**src/rtl/timer_ctrl.sv**
```systemverilog
// Countdown-timer controller for the M:SS seven-segment display path.
// Holds minutes / tens-of-seconds / seconds as BCD digits and counts them
// down once per prescaled tick, sequenced by a four-state FSM.
// Optional feature macro: TIMER_BLINK_EN. When it is defined, the digits
// alternate between 4'hF (blanked by the decoder) and 0:00 while in DONE.
module timer_ctrl #(
    parameter int TICK_DIV = 50_000_000,
    parameter int CNT_W    = 26
) (
    input  logic       clk,
    input  logic       rst_n,
    input  logic       start,
    input  logic       stop,
    input  logic       clear,
    input  logic       load,
    input  logic [3:0] load_min,
    input  logic [3:0] load_sec_tens,
    input  logic [3:0] load_sec_ones,
    output logic [3:0] min,
    output logic [3:0] sec_tens,
    output logic [3:0] sec_ones,
    output logic       running,
    output logic       done
);

    typedef enum logic [1:0] {
        S_IDLE  = 2'b00,
        S_RUN   = 2'b01,
        S_PAUSE = 2'b10,
        S_DONE  = 2'b11
    } state_t;

    localparam logic [CNT_W-1:0] LP_TOP = CNT_W'(TICK_DIV - 1);

    state_t           r_state;
    state_t           w_next;
    logic [CNT_W-1:0] r_cnt;
    logic [3:0]       r_min;
    logic [3:0]       r_tens;
    logic [3:0]       r_ones;
    logic             r_running;
    logic             r_done;

    logic             w_cnt_en;
    logic             w_tick;
    logic             w_load_ok;
    logic             w_zero;
    logic             w_last;
    logic             w_dec;

`ifdef TIMER_BLINK_EN
    logic             r_blank;
`endif

    // Clamp a preset digit to its legal maximum.
    function automatic logic [3:0] f_sat(input logic [3:0] d, input logic [3:0] lim);
        return (d > lim) ? lim : d;
    endfunction

    // One-second BCD decrement with borrow from seconds to tens to minutes.
    function automatic logic [11:0] f_dec(input logic [3:0] m, input logic [3:0] t,
                                          input logic [3:0] o);
        if (o != 4'd0)
            return {m, t, o - 4'd1};
        else if (t != 4'd0)
            return {m, t - 4'd1, 4'd9};
        else
            return {m - 4'd1, 4'd5, 4'd9};
    endfunction

    assign w_zero    = ({r_min, r_tens, r_ones} == 12'h000);
    assign w_last    = ({r_min, r_tens, r_ones} == 12'h001);
    // Load is only honoured while the timer is not counting.
    assign w_load_ok = load && ((r_state == S_IDLE) || (r_state == S_DONE));
`ifdef TIMER_BLINK_EN
    assign w_cnt_en  = (r_state == S_RUN) || (r_state == S_DONE);
`else
    assign w_cnt_en  = (r_state == S_RUN);
`endif
    assign w_tick    = w_cnt_en && (r_cnt == LP_TOP);
    // A stop on the tick cycle discards that tick.
    assign w_dec     = (r_state == S_RUN) && w_tick && !stop;

    // State register.
    always_ff @(posedge clk or negedge rst_n) begin
        if (!rst_n)
            r_state <= S_IDLE;
        else
            r_state <= w_next;
    end

    // Next-state logic with priority clear > load > stop > start.
    always_comb begin
        w_next = r_state;
        if (clear) begin
            w_next = S_IDLE;
        end else if (w_load_ok) begin
            w_next = S_IDLE;
        end else begin
            case (r_state)
                S_IDLE:  if (start && !w_zero) w_next = S_RUN;
                S_RUN: begin
                    if (stop)
                        w_next = S_PAUSE;
                    else if (w_tick && w_last)
                        w_next = S_DONE;
                end
                S_PAUSE: if (start) w_next = S_RUN;
                S_DONE:  w_next = S_DONE;
            endcase
        end
    end

    // Prescaler: runs while counting, holds in PAUSE so resume keeps the sub-second phase.
    always_ff @(posedge clk or negedge rst_n) begin
        if (!rst_n)
            r_cnt <= '0;
        else if (clear || w_load_ok)
            r_cnt <= '0;
        else if ((r_state == S_IDLE) && (w_next == S_RUN))
            r_cnt <= '0;
        else if (w_cnt_en)
            r_cnt <= w_tick ? '0 : r_cnt + 1'b1;
    end

    // Digit registers: clear, saturating preset, per-tick decrement (and blink in DONE).
    always_ff @(posedge clk or negedge rst_n) begin
        if (!rst_n)
            {r_min, r_tens, r_ones} <= 12'h000;
        else if (clear)
            {r_min, r_tens, r_ones} <= 12'h000;
        else if (w_load_ok)
            {r_min, r_tens, r_ones} <= {f_sat(load_min, 4'd9),
                                        f_sat(load_sec_tens, 4'd5),
                                        f_sat(load_sec_ones, 4'd9)};
        else if (w_dec)
            {r_min, r_tens, r_ones} <= w_last ? 12'h000 : f_dec(r_min, r_tens, r_ones);
`ifdef TIMER_BLINK_EN
        else if ((r_state == S_DONE) && w_tick)
            {r_min, r_tens, r_ones} <= r_blank ? 12'h000 : 12'hFFF;
`endif
    end

`ifdef TIMER_BLINK_EN
    // Blank flag toggles on each tick in DONE and drops as soon as DONE is left.
    always_ff @(posedge clk or negedge rst_n) begin
        if (!rst_n)
            r_blank <= 1'b0;
        else if (w_next != S_DONE)
            r_blank <= 1'b0;
        else if ((r_state == S_DONE) && w_tick)
            r_blank <= ~r_blank;
    end
`endif

    // Registered status: running mirrors RUN, done pulses on the RUN->DONE edge.
    always_ff @(posedge clk or negedge rst_n) begin
        if (!rst_n) begin
            r_running <= 1'b0;
            r_done    <= 1'b0;
        end else begin
            r_running <= (w_next == S_RUN);
            r_done    <= (r_state == S_RUN) && (w_next == S_DONE);
        end
    end

    assign min      = r_min;
    assign sec_tens = r_tens;
    assign sec_ones = r_ones;
    assign running  = r_running;
    assign done     = r_done;

endmodule
```
**config.mk**
```make
export PLATFORM = ihp-sg13g2
export DESIGN_NAME = timer_ctrl
export DESIGN_NICKNAME = d
export VERILOG_FILES = /design/src/rtl/timer_ctrl.sv
export SDC_FILE = /design/constraint.sdc
export NUM_CORES = 1
export LEC_CHECK = 0
export ABC_AREA = 1
export BUFFER_PORTS_ARGS = -buffer_cell sg13g2_buf_2
export CORE_ASPECT_RATIO = 1.4
export CORE_MARGIN = 22
export CORE_UTILIZATION = 35
export DETAILED_ROUTE_END_ITERATION = 10
export PLACE_DENSITY_LB_ADDON = 0.05
export SETUP_SLACK_MARGIN = 0.02
export SYNTH_ARGS = -nofsm -noshare
export SYNTH_HDL_FRONTEND = slang
export SYNTH_SLANG_ARGS = --single-unit
```
**constraint.sdc**
```tcl
create_clock -name clk -period 2.31 [get_ports clk]
set_clock_uncertainty 0.2 [all_clocks]
set_input_delay 0.1155 -clock clk [delete_from_list [all_inputs] [get_ports clk]]
set_output_delay 0.1155 -clock clk [all_outputs]
set_load 0.02 [all_outputs]
```
Yosys cells after proc, flatten, opt, wreduce, memory -nomap -nowiden:

Index checks and enable logic that the tools add are counted.
W data, S select, Z words.

* bits in registers: 42
* output and inout bits: 14
* input bits: 18
* word-level logic and storage cells: 69

* reductions and logical operators: 20
* order comparisons: 3
* add/sub/neg operators: 4
* muxes and demuxes: 26
* equal/unequal tests: 9

Operator list (number)
* $mux W26: 4
* $mux W4: 12
* $mux W12: 3
* $add A26 B1 Y26 const B: 1
* $eq A26 B26 Y1 const B: 1
* $eq A12 B1 Y1 const B: 1
* $logic_not A12 Y1: 1
* $mux W2: 6
* $sub A4 B1 Y4 const B: 3
* $gt A4 B4 Y1 const B: 2
* $logic_and A1 B1 Y1: 8
* $ne A4 B4 Y1 const B: 2
* $pmux W2 S4: 1
* $reduce_bool A4 Y1: 2
* $eq A2 B2 Y1 const B: 3
* $reduce_bool A3 Y1: 2
* $eq A2 B1 Y1 const B: 2
* $gt A4 B3 Y1 const B: 1
* $reduce_and A3 Y1: 1
* $logic_not A1 Y1: 2
* $logic_not A2 Y1: 1
* $logic_or A1 B1 Y1: 2
* $reduce_and A2 Y1: 1

Logic depth before layout (Yosys ltp):

Gate-level depths: netlist of the first run.

* word-level depth: 12
* depth in mapped cells: 15
* gate-level depth less buffers: 14

Worst setup path after synthesis of the first run:

OpenSTA, ideal clock, no wires.

* path type: register to register
* start: register r_state[0]
* end: register r_min[1], in the netlist min[1]
* library setup time: 122 ps
* data arrival time: 1311 ps
* clock period less this slack: 1634 ps
* data required time: 1988 ps
* path slack: 676 ps
* stages on the path, launching flop included: 12
* path buffers: 2
* cells stage by stage: dfrbpq_1 inv_4 nor2_2 buf_8 nand4_1 nor3_2 nand4_1 o21ai_1 buf_4 nand2_2 nor2_2 mux2_1

* cells in the longest elaborated chain, start to end: 6
* elaborated cells on any way between the ends: 14
* classes of those cells: 4 x eq/ne; 2 x mux; 8 x reduce/logical

Ends and longest elaborated chain
* start: declaration: RTL line 35 `state_t r_state;`
* start signal: assignment: RTL line 89 `r_state <= w_next;`
* $eq A2 B1 Y1: RTL line 78, 82
* $logic_and A1 B1 Y1: RTL line 80 `assign w_tick = w_cnt_en && (r_cnt == LP_TOP);`
* $logic_and A1 B1 Y1 (2 in series): RTL line 82 `assign w_dec = (r_state == S_RUN) && w_tick && !stop;`
* $reduce_bool A3 Y1 (no line)
* $reduce_and A3 Y1 (no line)
* end signal: assignment: RTL line 133 `{r_min, r_tens, r_ones} <= {f_sat(load_min, 4'd9),`
* end signal: assignment: RTL line 137 `{r_min, r_tens, r_ones} <= w_last ? 12'h000 : f_dec(r_min, r_tens, r_ones);`
* end: declaration: RTL line 38 `logic [3:0] r_min;`

Parallel ways exist; a longest one is shown, timed or not.
A chain may end at the register's enable or synchronous reset.

Worst setup path in the final report of the first run:

* start: register r_tens[0], in the netlist sec_tens[0]
* end: register r_cnt[12]

* cells in the longest elaborated chain, start to end: 11
* elaborated cells on any way between the ends: 16
* classes of those cells: 2 x eq/ne; 8 x mux; 6 x reduce/logical

Ends and longest elaborated chain
* start: declaration: RTL line 39 `logic [3:0] r_tens;`
* start signal: assignment: RTL line 133
* start signal: assignment: RTL line 137
* $eq A12 B1 Y1 or $logic_not A12 Y1 (tied branches): RTL line 72, 71
* $logic_and A1 B1 Y1 or $logic_not A1 Y1 (tied branches): RTL line 105, 101
* $mux W2 or $logic_and A1 B1 Y1 (tied branches): RTL line 105, 101
* $mux W2 (on tied branches): RTL line 103, 101
* $pmux W2 S4 (*): RTL line 100 `case (r_state)`
* $mux W2 (*): RTL line 97 `end else if (w_load_ok) begin`
* $mux W2 (*): RTL line 95 `if (clear) begin`
* $eq A2 B1 Y1 (*): RTL line 120 `else if ((r_state == S_IDLE) && (w_next == S_RUN))`
* $logic_and A1 B1 Y1 (*): RTL line 120
* $mux W26: RTL line 120
* $mux W26: RTL line 118 `else if (clear || w_load_ok)`
* end signal: assignment: RTL line 123 `r_cnt <= w_tick ? '0 : r_cnt + 1'b1;`
* end: declaration: RTL line 37 `logic [CNT_W-1:0] r_cnt;`

Every way passes the cells marked *; elsewhere a longest branch is shown, timed or not.

==> results.md, run 1 <==
Outcome:
- The flow ran to the end, and the final reports show no timing, DRC or antenna violations.

Setup path:
- The cell with the largest stage delay on the worst path is sg13g2_dfrbpq_1.
- The worst register-to-register path ends at r_cnt[12].
- The critical path goes through nor2_1, nand3_1, nor3_1, nand3_1, nand3_1, nand2_1, nand3_1, nand3_1, inv_1, buf_2, nand3_1, o21ai_1.
- The required time of the critical path is 2210 ps.
- The largest incremental delay on the critical path is 220 ps.
- The critical register-to-register path startpoint is sec_tens[0].
- In this run the worst path has a maximum fanout of 8.
- STA classifies the critical path startpoint as a flop.
- For flop-to-flop paths, the worst setup slack is 340 ps.
- The cell repeated most along the worst path is sg13g2_nand3_1.
- The worst register-to-register path has a depth of 12.
- The critical path is of the reg -> reg type.
- The data arrival time of the worst path is 1870 ps.
- The kind of capture point of the worst setup path is a flop.

Logic synthesis:
- Ranked by total cell area, the synthesized netlist is headed by sg13g2_dfrbpq_1, sg13g2_nand2_1, sg13g2_nand3_1.
- The count of distinct cell types in the synthesized netlist is 29.
- After synthesis, the share of cell area in mux cells is 0.00833.
- The share of the synthesized netlist area taken by xor and xnor gates is 0.0381.
- The cell type contributing the most total cell area after synthesis is sg13g2_dfrbpq_1.
- Of the total synthesized cell area, the portion taken by AND, OR, NAND and NOR gates is 0.311.
- After synthesis the netlist holds a flip-flop and latch count of 42.
- The count of yosys warnings during synthesis is 1.
- The post-synthesis sequential area ratio is 0.450.
- The combinational family with the most area after synthesis is simple AND/OR/NAND/NOR gates.
- Counting every net in the synthesized netlist gives 348.
- The share of the synthesized area in the top cell type is 0.450.
- Dividing the synthesized area by the synthesized cell count gives 13.9 um2.
- The complex-gate fraction of the synthesized area came to 0.105.
- In the synthesized netlist, the number of instances is 330.
- The most used flip-flop cell after synthesis is sg13g2_dfrbpq_1.
- The mapped netlist covers 4570 um2.

Power and ir drop:
- The maximum VDD drop is 3.51 mV.
- In this run the static leakage power is 482 nW.
- The areal power density over the cells is 329 nW/um2.
- The overall power consumption is 1.74 mW.

Floorplanning:
- The die span in x is 141 um.
- The vertical die dimension is 179 um.
- In this run the count of I/O pins placed on the die edge is 32.
- The tap cell count is 0.
- The initial standard-cell utilization of the core is 0.358.
- The die covers 25,200 um2.
- The number of cell rows is 35.
- In this run the standard cell core region covers 12,800 um2.

Placed design:
- The post-detailed-placement cell area is 4860 um2.
- Once detailed placement completed, the half-perimeter wirelength came to 7330 um.
- The last weighted congestion value of the routability-driven placer is 0.509.
- The port buffer count is 31.

Clock tree:
- The clock net in this run drives a total of 42 sinks.
- The clock reaches the later pin of the worst-skew pair after 240 ps.
- The CTS tree is built.
- The clock passes through at most 2 buffers.
- The CTS H-tree depth is 3.
- The clock slew seen by the registers of the worst setup and hold paths is 50 ps.
- The number of buffers created by CTS is 9.
- The cell sitting at the root of the clock tree is a sg13g2_buf_4.

Global routing:
- In the global route stage, Metal3 resource usage came out at 0.0789.
- The Metal4 track demand over resource is 0.00227.
- After global routing, the most crowded layer is Metal2.
- The number of global-route vias before repair is 2,373.
- The first global-routing pass estimated 15,000 um of wire.
- For this run, the total global-route usage over all layers was measured as 0.0540.
- The total overflow reported by the global router is 0.
- The initial antenna violation count is 0.
- For this run, global-route usage on Metal2 was measured as 0.144.
- Entering global routing, the biggest net connects 9 pins.

STA:
- The worst slew margin relative to its limit is 0.898.
- For the pin with the worst max-slew slack, the measured transition is 256 ps.
- After layout, the minimum clock period comes to 1970 ps.
- The max-fanout violation count is 0.
- Setup repair after global routing left no endpoint under its margin.
- The setup TNS is 0 ps.
- The achievable frequency is 508 MHz.
- Dividing the final minimum period by the clock period gives 0.852.
- The hold violation total from the final report is 0.
- The total of endpoints with negative setup slack in the final report is 0.
- The final max-slew violation count is 0.

Detailed routing:
- The number of design-rule violations left by the first detailed-router iteration is 68.
- In this run the remaining antenna-violating nets after routing total 0.
- The detailed-router iteration count before antenna repair is 4.
- Detailed routing placed a total of 3760 um of wire on Metal3.
- The final layout contains routed wiring with a total length of 9250 um.
- Using the TritonRoute via totals, the vias-per-cell ratio works out to 5.64.
- The routed layout has 2,250 vias.
- The Metal4 layer wire length in the routed design is 207 um.
- For this run, design rule violations remaining after detail routing come to 0.
- The wire length the detailed router placed on Metal2 is 5280 um.
- The detailed-route wire length per cell is 23.2 um.

Layout:
- In the layout the commonest cells are sg13g2_inv_1, sg13g2_nand2_1, sg13g2_dfrbpq_1.
- The area growth from synthesis to layout is 15.4%.
- The number of nets in the finished design is 413.
- The design area is 5280 um2.
- After filler insertion, the fill cell instance count of the layout stands at 839.
- Leaving out fill and tap cells, the most frequent cell in the layout is sg13g2_inv_1.
- The antenna cell count is 0.
- The share of cells above drive strength 1 is 0.150.

Worst hold path:
- The worst-case hold path end point is sec_ones[0].
- The hold path startpoint is load_sec_ones[3].
- The path class of the tightest hold or removal check is in -> reg.
- The cell depth of the worst hold path is 5.

Run:
- Max-cap violations in this run came to 0.
-- flip-flops by register name, summed over array words and instances, names as in the netlist --
name,cells
sec_tens,4
r_cnt,26
min,4
done,1
r_state,2
running,1
sec_ones,4
-- layer usage --
metal | vias to the layer above | share of wire
Metal1 | 1251 | -
Metal2 | 979 | 0.57
Metal3 | 20 | 0.41
Metal4 | 0 | 0.022
Metal5 | - | 0
-- where the power goes --
group	internal (mW)	switching, mW	total [mW]
Sequential	1.04	0.0273	1.07
Combinational	0.129	0.199	0.328
Clock	0.151	0.185	0.337
Total	1.33	0.412	1.74
-- critical path: cells and delay by family, from the launching register on --
| family | cells | cell delay, ps |
|---|---|---|
| buffers and inverters | 2 | 270 |
| AOI/OAI and AO/OA | 1 | 50 |
| and+or+nand+nor | 9 | 1090 |
| DFF | 1 | 220 |
-- worst max path at each step --
stage / endpoint / from / cells after the start / slack (ps)
after CTS: r_cnt[12] / r_cnt[21] / 13 / 160
after floorplan: min[1] / r_state[0] / 11 / 680
after global placement: r_cnt[23] / r_cnt[21] / 13 / 170
after global routing: r_cnt[23] / r_cnt[21] / 13 / 60
final: r_cnt[12] / sec_tens[0] / 12 / 340
after detailed placement: r_cnt[25] / r_cnt[21] / 13 / 200
-- repair_timing --
item                                    4_1_cts  5_1_grt
hold endpoints to repair                     17        1
gates resized for setup                       0        3
endpoints found under the setup margin        0        8
setup buffers                                 0        0
hold buffers                                 14        1
-- through the flow --
stage | worst slack (ps) | hold WS, ps | instances | utilization
after floorplan | 676 | 12.5 | 330 | -
after global placement | 172 | 80.5 | 369 | 0.380
after detailed placement | 201 | 84.8 | 369 | 0.380
after CTS | 164 | 3.26 | 398 | 0.411
after global routing | 55.5 | 20.6 | 399 | 0.414
final | 342 | 14.5 | 399 | 0.414
-- cells by family after synthesis --
kind of cell / count (synthesis)
AOI/OAI and AO/OA: 51
muxes: 2
and+or+nand+nor: 165
DFF: 42
buffers and inverters: 58
xor gates and xnor gates: 12
-- synthesized netlist by cell type (5+ instances only) --
master,number
sg13g2_nand3b_1,5
sg13g2_inv_1,48
sg13g2_a21oi_1,18
sg13g2_nand3_1,31
sg13g2_nand4_1,8
sg13g2_nand2_1,44
sg13g2_nor2_1,34
sg13g2_dfrbpq_1,42
sg13g2_nor2_2,5
sg13g2_xnor2_1,12
sg13g2_nor3_1,19
sg13g2_o21ai_1,28
-- area by class of cell --
class,instances,area [um2],area share
Inverter,51,287,0.0543
Timing Repair Buffer,61,640,0.121
Multi-Input combinational cell,230,2130,0.404
Sequential cell,42,2060,0.390
Clock buffer,9,131,0.0247
Clock inverter,6,32.7,0.00619
Note: power is estimated with default switching activity, not from simulation.
==> run 2: changes to the inputs <==
Settings changed: CORE_UTILIZATION 35 to 30.
Clock period 2.31 ns to 2.3 ns, I/O delays scaled along.
==> run 2 against run 1 <==
Effect of this change: largest cell class unchanged; design area down 2.0%; fmax down 1.6%; die area up 12%; highest routed layer unchanged; global-route usage down 0.54 points.
==> results.md, run 2 (synthesis results as in run 1) <==
Outcome:
- The run finished with clean final reports.

Layout:
- In the layout the commonest cells are sg13g2_inv_1, sg13g2_nand2_1, sg13g2_dfrbpq_1.
- The area overhead of the layout relative to synthesis is 13.2%.
- Leaving out fill and tap cells, the most frequent cell in the layout is sg13g2_inv_1.
- The combined area of the multi-input logic cells is 2120 um2 (-0.68%).
- The layout filler cell count is 1,032 (+23%).
- Counting flops per register, the top entry is r_cnt.
- The flip-flop count of the largest register, all copies and words added is 26 (unchanged).
- The number of nets in the finished design is 405 (-1.9%).
- The design area is 5180 um2 (-2.0%).
- The antenna cell count is 0 (unchanged).
- The storage element area was 2060 um2 (unchanged).
- The utilization after layout came to 0.346 (-0.0677).
- The share of cells above drive strength 1 was 0.143 (-0.00715).

Clock tree:
- The CTS tree is built.
- The number of cells upsized or downsized after cts is 0 (unchanged).
- The clock slew seen by the registers of the worst setup and hold paths is 30 ps (-20 ps).
- The source-to-sink clock delay at the later pin of the worst-skew pair is 180 ps (-60 ps).
- The number of buffers created by CTS is 9 (unchanged).
- The maximum count of clock buffers along a single path is 2 (unchanged).
- The CTS sink count is 42 (unchanged).
- The CTS H-tree depth came to 3 (unchanged).
- The root cell of the clock tree is sg13g2_buf_8.

Global routing:
- The total overflow reported by the global router is 0 (unchanged).
- The number of global-route vias before repair came to 2,337 (-1.5%).
- The overall global routing resource usage is 0.0486 (-0.00543).
- The initial antenna violation count is 0 (unchanged).
- The first-pass GRT wire length was 15,100 um (+0.63%).
- The pin count of the biggest net entering global routing is 9 (unchanged).

Floorplanning:
- The number of cell rows is 38 (+8.6%).
- The number of top-level pins is 32 (unchanged).
- The die footprint is 28,200 um2 (+12%).
- The die span in x is 148 um (+5.5%).
- The tap cell count is 0 (unchanged).
- The vertical die dimension was 190 um (+6.0%).
- The placeable core area is 15,000 um2 (+17%).
- The initial standard-cell utilization of the core is 0.306 (-0.0526).

Power and ir drop:
- The areal power density over the cells is 368 nW/um2 (+12%).
- The static leakage power was 619 nW (+29%).
- The maximum VDD drop is 6.18 mV (+76%).

Setup path:
- The largest incremental delay on the critical path is 220 ps (about the same).
- The kind of capture point of the worst setup path is a flop.
- The cell repeated most along the worst path is sg13g2_nand3_1.
- For this design, the slowest cell found on the critical path is sg13g2_dfrbpq_1.
- The logic depth of the worst setup path including buffers is 13 (+1).
- The required time of the critical path was 2140 ps (-70 ps).
- The largest fanout on the critical path is 8 (unchanged).
- The category of the most critical setup path is reg -> reg.
- Walking the worst path, the cells encountered are nand2_2, nor2_1, nand2_1, nor3_1, nand3_1, nand3_1, nand2_1, nand3_1, nand3_1, inv_1, buf_2, nand3_1, o21ai_1.
- The data arrival time of the worst path was 1840 ps (-30 ps).
- The buffer and inverter count on the worst path is 2 (unchanged).
- The number of cells on the worst reg-to-reg path is 13 (+1).
- The largest delay contributor family on the critical path is simple AND/OR/NAND/NOR gates.
- The kind of launch point of the worst setup path is a flop.

Placed design:
- The last weighted congestion value of the routability-driven placer is 0.516 (+1.4%).
- The port buffer count is 31 (unchanged).
- The post-detailed-placement cell area is 4880 um2 (+0.56%).
- The final HPWL from detailed placement came to 7630 um (+4.1%).

STA:
- The achievable frequency is 500 MHz (-1.6%).
- The actual transition at the worst max-transition pin was 236 ps (-20.0 ps).
- The max-fanout violation count is 0 (unchanged).
- The final max-slew violation count is 0 (unchanged).
- The fraction of the cycle the final worst path needs was 0.869 (+0.0176).
- The total of endpoints with negative setup slack in the final report came to 0 (unchanged).
- Setup repair after global routing left no endpoint under its margin.
- The time the final worst path needs with I/O delays and setup is 2000 ps (+31.9 ps).
- The hold violation total from the final report is 0 (unchanged).
- The worst slew margin relative to its limit is 0.906 (+0.00797).
- The setup TNS is 0 ps (unchanged).

Detailed routing:
- The sum of Metal3 wire segment lengths after detailed routing was 3830 um (+1.8%).
- The Metal4 layer wire length in the routed design is 333 um (+61%).
- The detailed-router iteration count before antenna repair is 4 (unchanged).
- The number of nets with antenna violations after routing was 0 (unchanged).
- The count of unresolved DRC violations after routing is 0 (unchanged).
- The detailed-route via count is 2,328 (+3.5%).
- The total routed wirelength is 9540 um (+3.2%).
- The detailed-route vias per instance is 5.95 (+5.6%).
- The detailed-route wire length per cell is 24.4 um (+5.3%).
- The number of design-rule violations left by the first detailed-router iteration is 80 (+18%).
- The wire length the detailed router placed on Metal2 is 5380 um (+1.9%).

Worst hold path:
- The worst hold path belongs to the class in -> reg.
- The cell depth of the worst hold path is 4 (-1).

Run:
- The number of maximum-capacitance constraint violations is 0 (unchanged).
[run 2: changes by cell type in the layout (fill, tap and decap cells not counted)]
cell                  delta
sg13g2_dlygate4sd3_1    -12
sg13g2_buf_2             -2
sg13g2_buf_1             +6
sg13g2_nor3_1            +2
sg13g2_buf_4             -9
sg13g2_buf_8             +9
sg13g2_nor3_2            -2
[run 2: final timing paths]
check,start,to,slack [ps]
max,r_cnt[0],r_cnt[20],300
min in group asynchronous,rst_n,r_cnt[22],350
min,clear,sec_ones[1],10
min reg2reg,r_cnt[23],r_cnt[23],100
max reg2reg,r_cnt[0],r_cnt[20],300
max in group asynchronous,rst_n,r_cnt[4],990
[run 2: layer usage]
| metal | track usage | vias up | part of all wire |
|---|---|---|---|
| Metal5 | 0 | - | 0 |
| Metal4 | 0.00163 | 0 | 0.035 |
| Metal3 | 0.0683 | 45 | 0.40 |
| Metal2 | 0.132 | 1050 | 0.56 |
| Metal1 | - | 1233 | - |
[run 2: final cells by class]
type / count / area share
multi-input cells: 230 / 0.409
flip-flops and latches: 42 / 0.397
repair buffers: 53 / 0.0908
inverters: 51 / 0.0554
clock buffers: 9 / 0.0410
clock inverters: 6 / 0.00631
[run 2: tightest hold or removal path: stages]
cell and delay (ps):
sg13g2_buf_2 110, sg13g2_a21oi_1 50, sg13g2_nand2_1 40, sg13g2_o21ai_1 40
[run 2: timing repair]
item	CTS	global route
hold buffers	3	0
endpoints found under the hold margin	8	0
setup buffers	0	0
[run 2: through the flow]
stage	instances	worst slack, ps	total power [mW]	hold slack [ps]
5_1_grt	391	58.6	1.99	19.9
4_1_cts	391	244	1.93	2.27
3_5_place_dp	373	271	1.42	92.6
3_3_place_gp	373	287	1.42	77.5
6_report	391	300	1.90	14.0
2_1_floorplan	330	666	1.30	12.0
[run 2: power breakdown]
part / total, mW / switching [mW] / internal (mW)
registers: 1.08 / 0.0281 / 1.05
logic: 0.320 / 0.201 / 0.120
clock network: 0.501 / 0.205 / 0.295
total: 1.90 / 0.434 / 1.47
==> run 3: changes to the inputs <==
Settings changed: REMOVE_ABC_BUFFERS from default to 1.
==> run 3 against run 2 <==
Effect of this change: worst setup slack improved by 20 ps; first-iteration DRC count increased by 34%; total power increased by 0.36%; routed wire length increased by 1.2%; via count decreased by 2.8%; design area increased by 0.28%.
==> results.md, run 3 (synthesis results as in run 1) <==
Setup path:
- The startpoint identified for the worst register-to-register timing path is r_cnt[21].
- In this run the critical register-to-register path is captured at r_cnt[15].
- The critical path launch point is r_cnt[21].
- The minimum setup slack among reg-to-reg paths is 320 ps (+20 ps).
- The data arrival time of the worst path was 1820 ps (-20 ps).
- The largest delay contributor family on the critical path is simple AND/OR/NAND/NOR gates.
- The largest fanout on the critical path was 8 (unchanged).
- Traced cell by cell, the critical path runs through nand2_1, inv_1, nand3_1, nor3_1, nand3_1, nand3_1, nand2_1, nand3_1, nand3_1, inv_1, buf_1, nand3_1, o21ai_1.
- The logic depth of the worst setup path including buffers was 13 (unchanged).
- The kind of capture point of the worst setup path is a flop.
- The buffer and inverter count on the worst path is 3 (+1).
- The setup path with the least slack is of type reg -> reg.
- The worst setup path is launched from a flop.
- Counting stages on the worst path, the most repeated cell is sg13g2_nand3_1.
- The largest incremental delay on the critical path is 210 ps (about the same).
- The number of cells on the worst reg-to-reg path is 13 (unchanged).
- The slowest stage of the critical path is the sg13g2_dfrbpq_1 cell.
- The required time of the critical path came to 2140 ps (about the same).

Layout:
- The most common library cell in the layout ignoring fill and taps is sg13g2_inv_1.
- The share of cells above drive strength 1 is 0.140 (-0.00292).
- The register with the most flip-flops in the final layout is r_cnt.
- The top cell types in the final layout, fill and taps aside, are sg13g2_inv_1, sg13g2_nand2_1, sg13g2_dfrbpq_1.
- The final standard cell count with taps included and fillers excluded is 392 (+0.26%).
- The flip-flop count of the largest register, all copies and words added was 26 (unchanged).
- The area growth from synthesis to layout is 13.5%.
- The antenna cell count was 0 (unchanged).
- The number of nets in the finished design is 406 (+0.25%).

Run:
- The number of maximum-capacitance constraint violations came to 0 (unchanged).

Floorplanning:
- The die span in x is 148 um (unchanged).
- The vertical die dimension is 190 um (unchanged).
- The number of top-level pins is 32 (unchanged).
- The initial standard-cell utilization of the core is 0.306 (unchanged).
- The placeable core area is 15,000 um2 (unchanged).
- The number of cell rows is 38 (unchanged).
- The die footprint is 28,200 um2 (unchanged).
- The tap cell count came to 0 (unchanged).

Detailed routing:
- The detailed-route vias per instance is 5.77 (-3.0%).
- The detailed-router iteration count before antenna repair came to 4 (unchanged).
- The number of design-rule violations left by the first detailed-router iteration was 107 (+34%).
- The number of nets with antenna violations after routing is 0 (unchanged).
- The count of unresolved DRC violations after routing is 0 (unchanged).
- The detailed-route wire length per cell is 24.6 um (+0.89%).
- The detailed-route via count is 2,263 (-2.8%).
- The total routed wirelength is 9650 um (+1.2%).

Clock tree:
- TritonCTS built the clock tree.
- The CTS H-tree depth is 3 (unchanged).
- The source-to-sink clock delay at the later pin of the worst-skew pair is 180 ps (about the same).
- The CTS sink count came to 42 (unchanged).
- The clock slew seen by the registers of the worst setup and hold paths was 30 ps (about the same).
- The maximum count of clock buffers along a single path is 2 (unchanged).
- The root cell of the clock tree is sg13g2_buf_8.
- The number of buffers created by CTS came to 9 (unchanged).
- The number of cells upsized or downsized after cts is 0 (unchanged).

STA:
- Setup repair after global routing left no endpoint under its margin.
- The tightest hold margin is 21.2 ps (+7.17 ps).
- The time the final worst path needs with I/O delays and setup is 1980 ps (-19.9 ps).
- The fraction of the cycle the final worst path needs is 0.861 (-0.00864).
- The actual transition at the worst max-transition pin is 228 ps (-8.56 ps).
- The setup TNS is 0 ps (unchanged).
- The worst slew margin relative to its limit came to 0.909 (+0.00341).
- The final critical-path setup slack is 320 ps (+19.9 ps).
- The total of endpoints with negative setup slack in the final report is 0 (unchanged).
- The achievable frequency was 505 MHz (+1.0%).
- The max-fanout violation count was 0 (unchanged).
- The final max-slew violation count came to 0 (unchanged).
- The hold violation total from the final report is 0 (unchanged).

Placed design:
- The instance count after placement with tap cells included came to 373 (unchanged).
- The post-placement setup slack is 267 ps (-3.45 ps).
- The port buffer count is 31 (unchanged).
- The final HPWL from detailed placement was 7760 um (+1.7%).
- The last weighted congestion value of the routability-driven placer is 0.513 (-0.52%).

Global routing:
- The number of global-route vias before repair was 2,317 (-0.86%).
- The overall global routing resource usage is 0.0490 (+0.000428).
- The initial antenna violation count is 0 (unchanged).
- The first-pass GRT wire length came to 15,100 um (+0.33%).
- The total overflow reported by the global router is 0 (unchanged).
- The pin count of the biggest net entering global routing is 9 (unchanged).

Power and ir drop:
- The maximum VDD drop is 2.60 mV (-58%).
- The areal power density over the cells came to 368 nW/um2 (about the same).
- The static leakage power is 619 nW (about the same).
- The overall power consumption came to 1.91 mW (+0.36%).

Worst hold path:
- For hold timing, the worst endpoint is min[2].
- The cell depth of the worst hold path is 5 (+1).
- The worst hold path begins at load_min[2].
- The worst min-delay path class is in -> reg.

Outcome:
- The run finished with clean final reports.
==> run 3: layout make-up <==
cell class / instances / area [um2]
Clock buffer: 9 / 212
Clock inverter: 6 / 32.7
Fill cell: 1035 / 9770
Inverter: 51 / 287
Multi-Input combinational cell: 230 / 2120
Sequential cell: 42 / 2060
Timing Repair Buffer: 54 / 484
==> run 3: worst max-delay path by stage <==
stage | to | slack (ps)
final | r_cnt[15] | 320
after global routing | r_cnt[12] | 60
after CTS | r_cnt[12] | 250
after detailed placement | r_cnt[14] | 270
after global placement | r_cnt[13] | 310
after floorplan | r_cnt[0] | 300
==> run 3: where the power goes <==
part | internal, mW | switching, mW
registers | 1.05 | 0.0285
clock network | 0.295 | 0.205
logic | 0.120 | 0.207
==> run 3: metal layers <==
metal | vias up | GRT usage | wire length (um)
Metal3 | 32 | 0.0737 | 3960
Metal4 | 0 | 0.00311 | 299
Metal1 | 1244 | - | -
Metal2 | 987 | 0.126 | 5400
Metal5 | - | 0 | 0
==> run 3: what timing repair did <==
| item | 4_1_cts | 5_1_grt |
|---|---|---|
| setup buffers | 0 | 0 |
| hold endpoints to repair | 4 | 0 |
| hold buffers | 4 | 0 |
==> run 3: per-stage QoR <==
| stage | instance area, um2 | util |
|---|---|---|
| after floorplan | 4460 | - |
| after CTS | 5190 | 0.347 |
| after detailed placement | 4880 | 0.326 |
| final | 5190 | 0.347 |
| after global routing | 5190 | 0.347 |
| after global placement | 4880 | 0.326 |
==> run 3: tightest hold or removal path: cells and delay by family <==
family / cells / cell delay, ps
buffers and inverters: 1 / 60
AND/OR/NAND/NOR: 2 / 80
AO/OA/AOI/OAI: 2 / 100
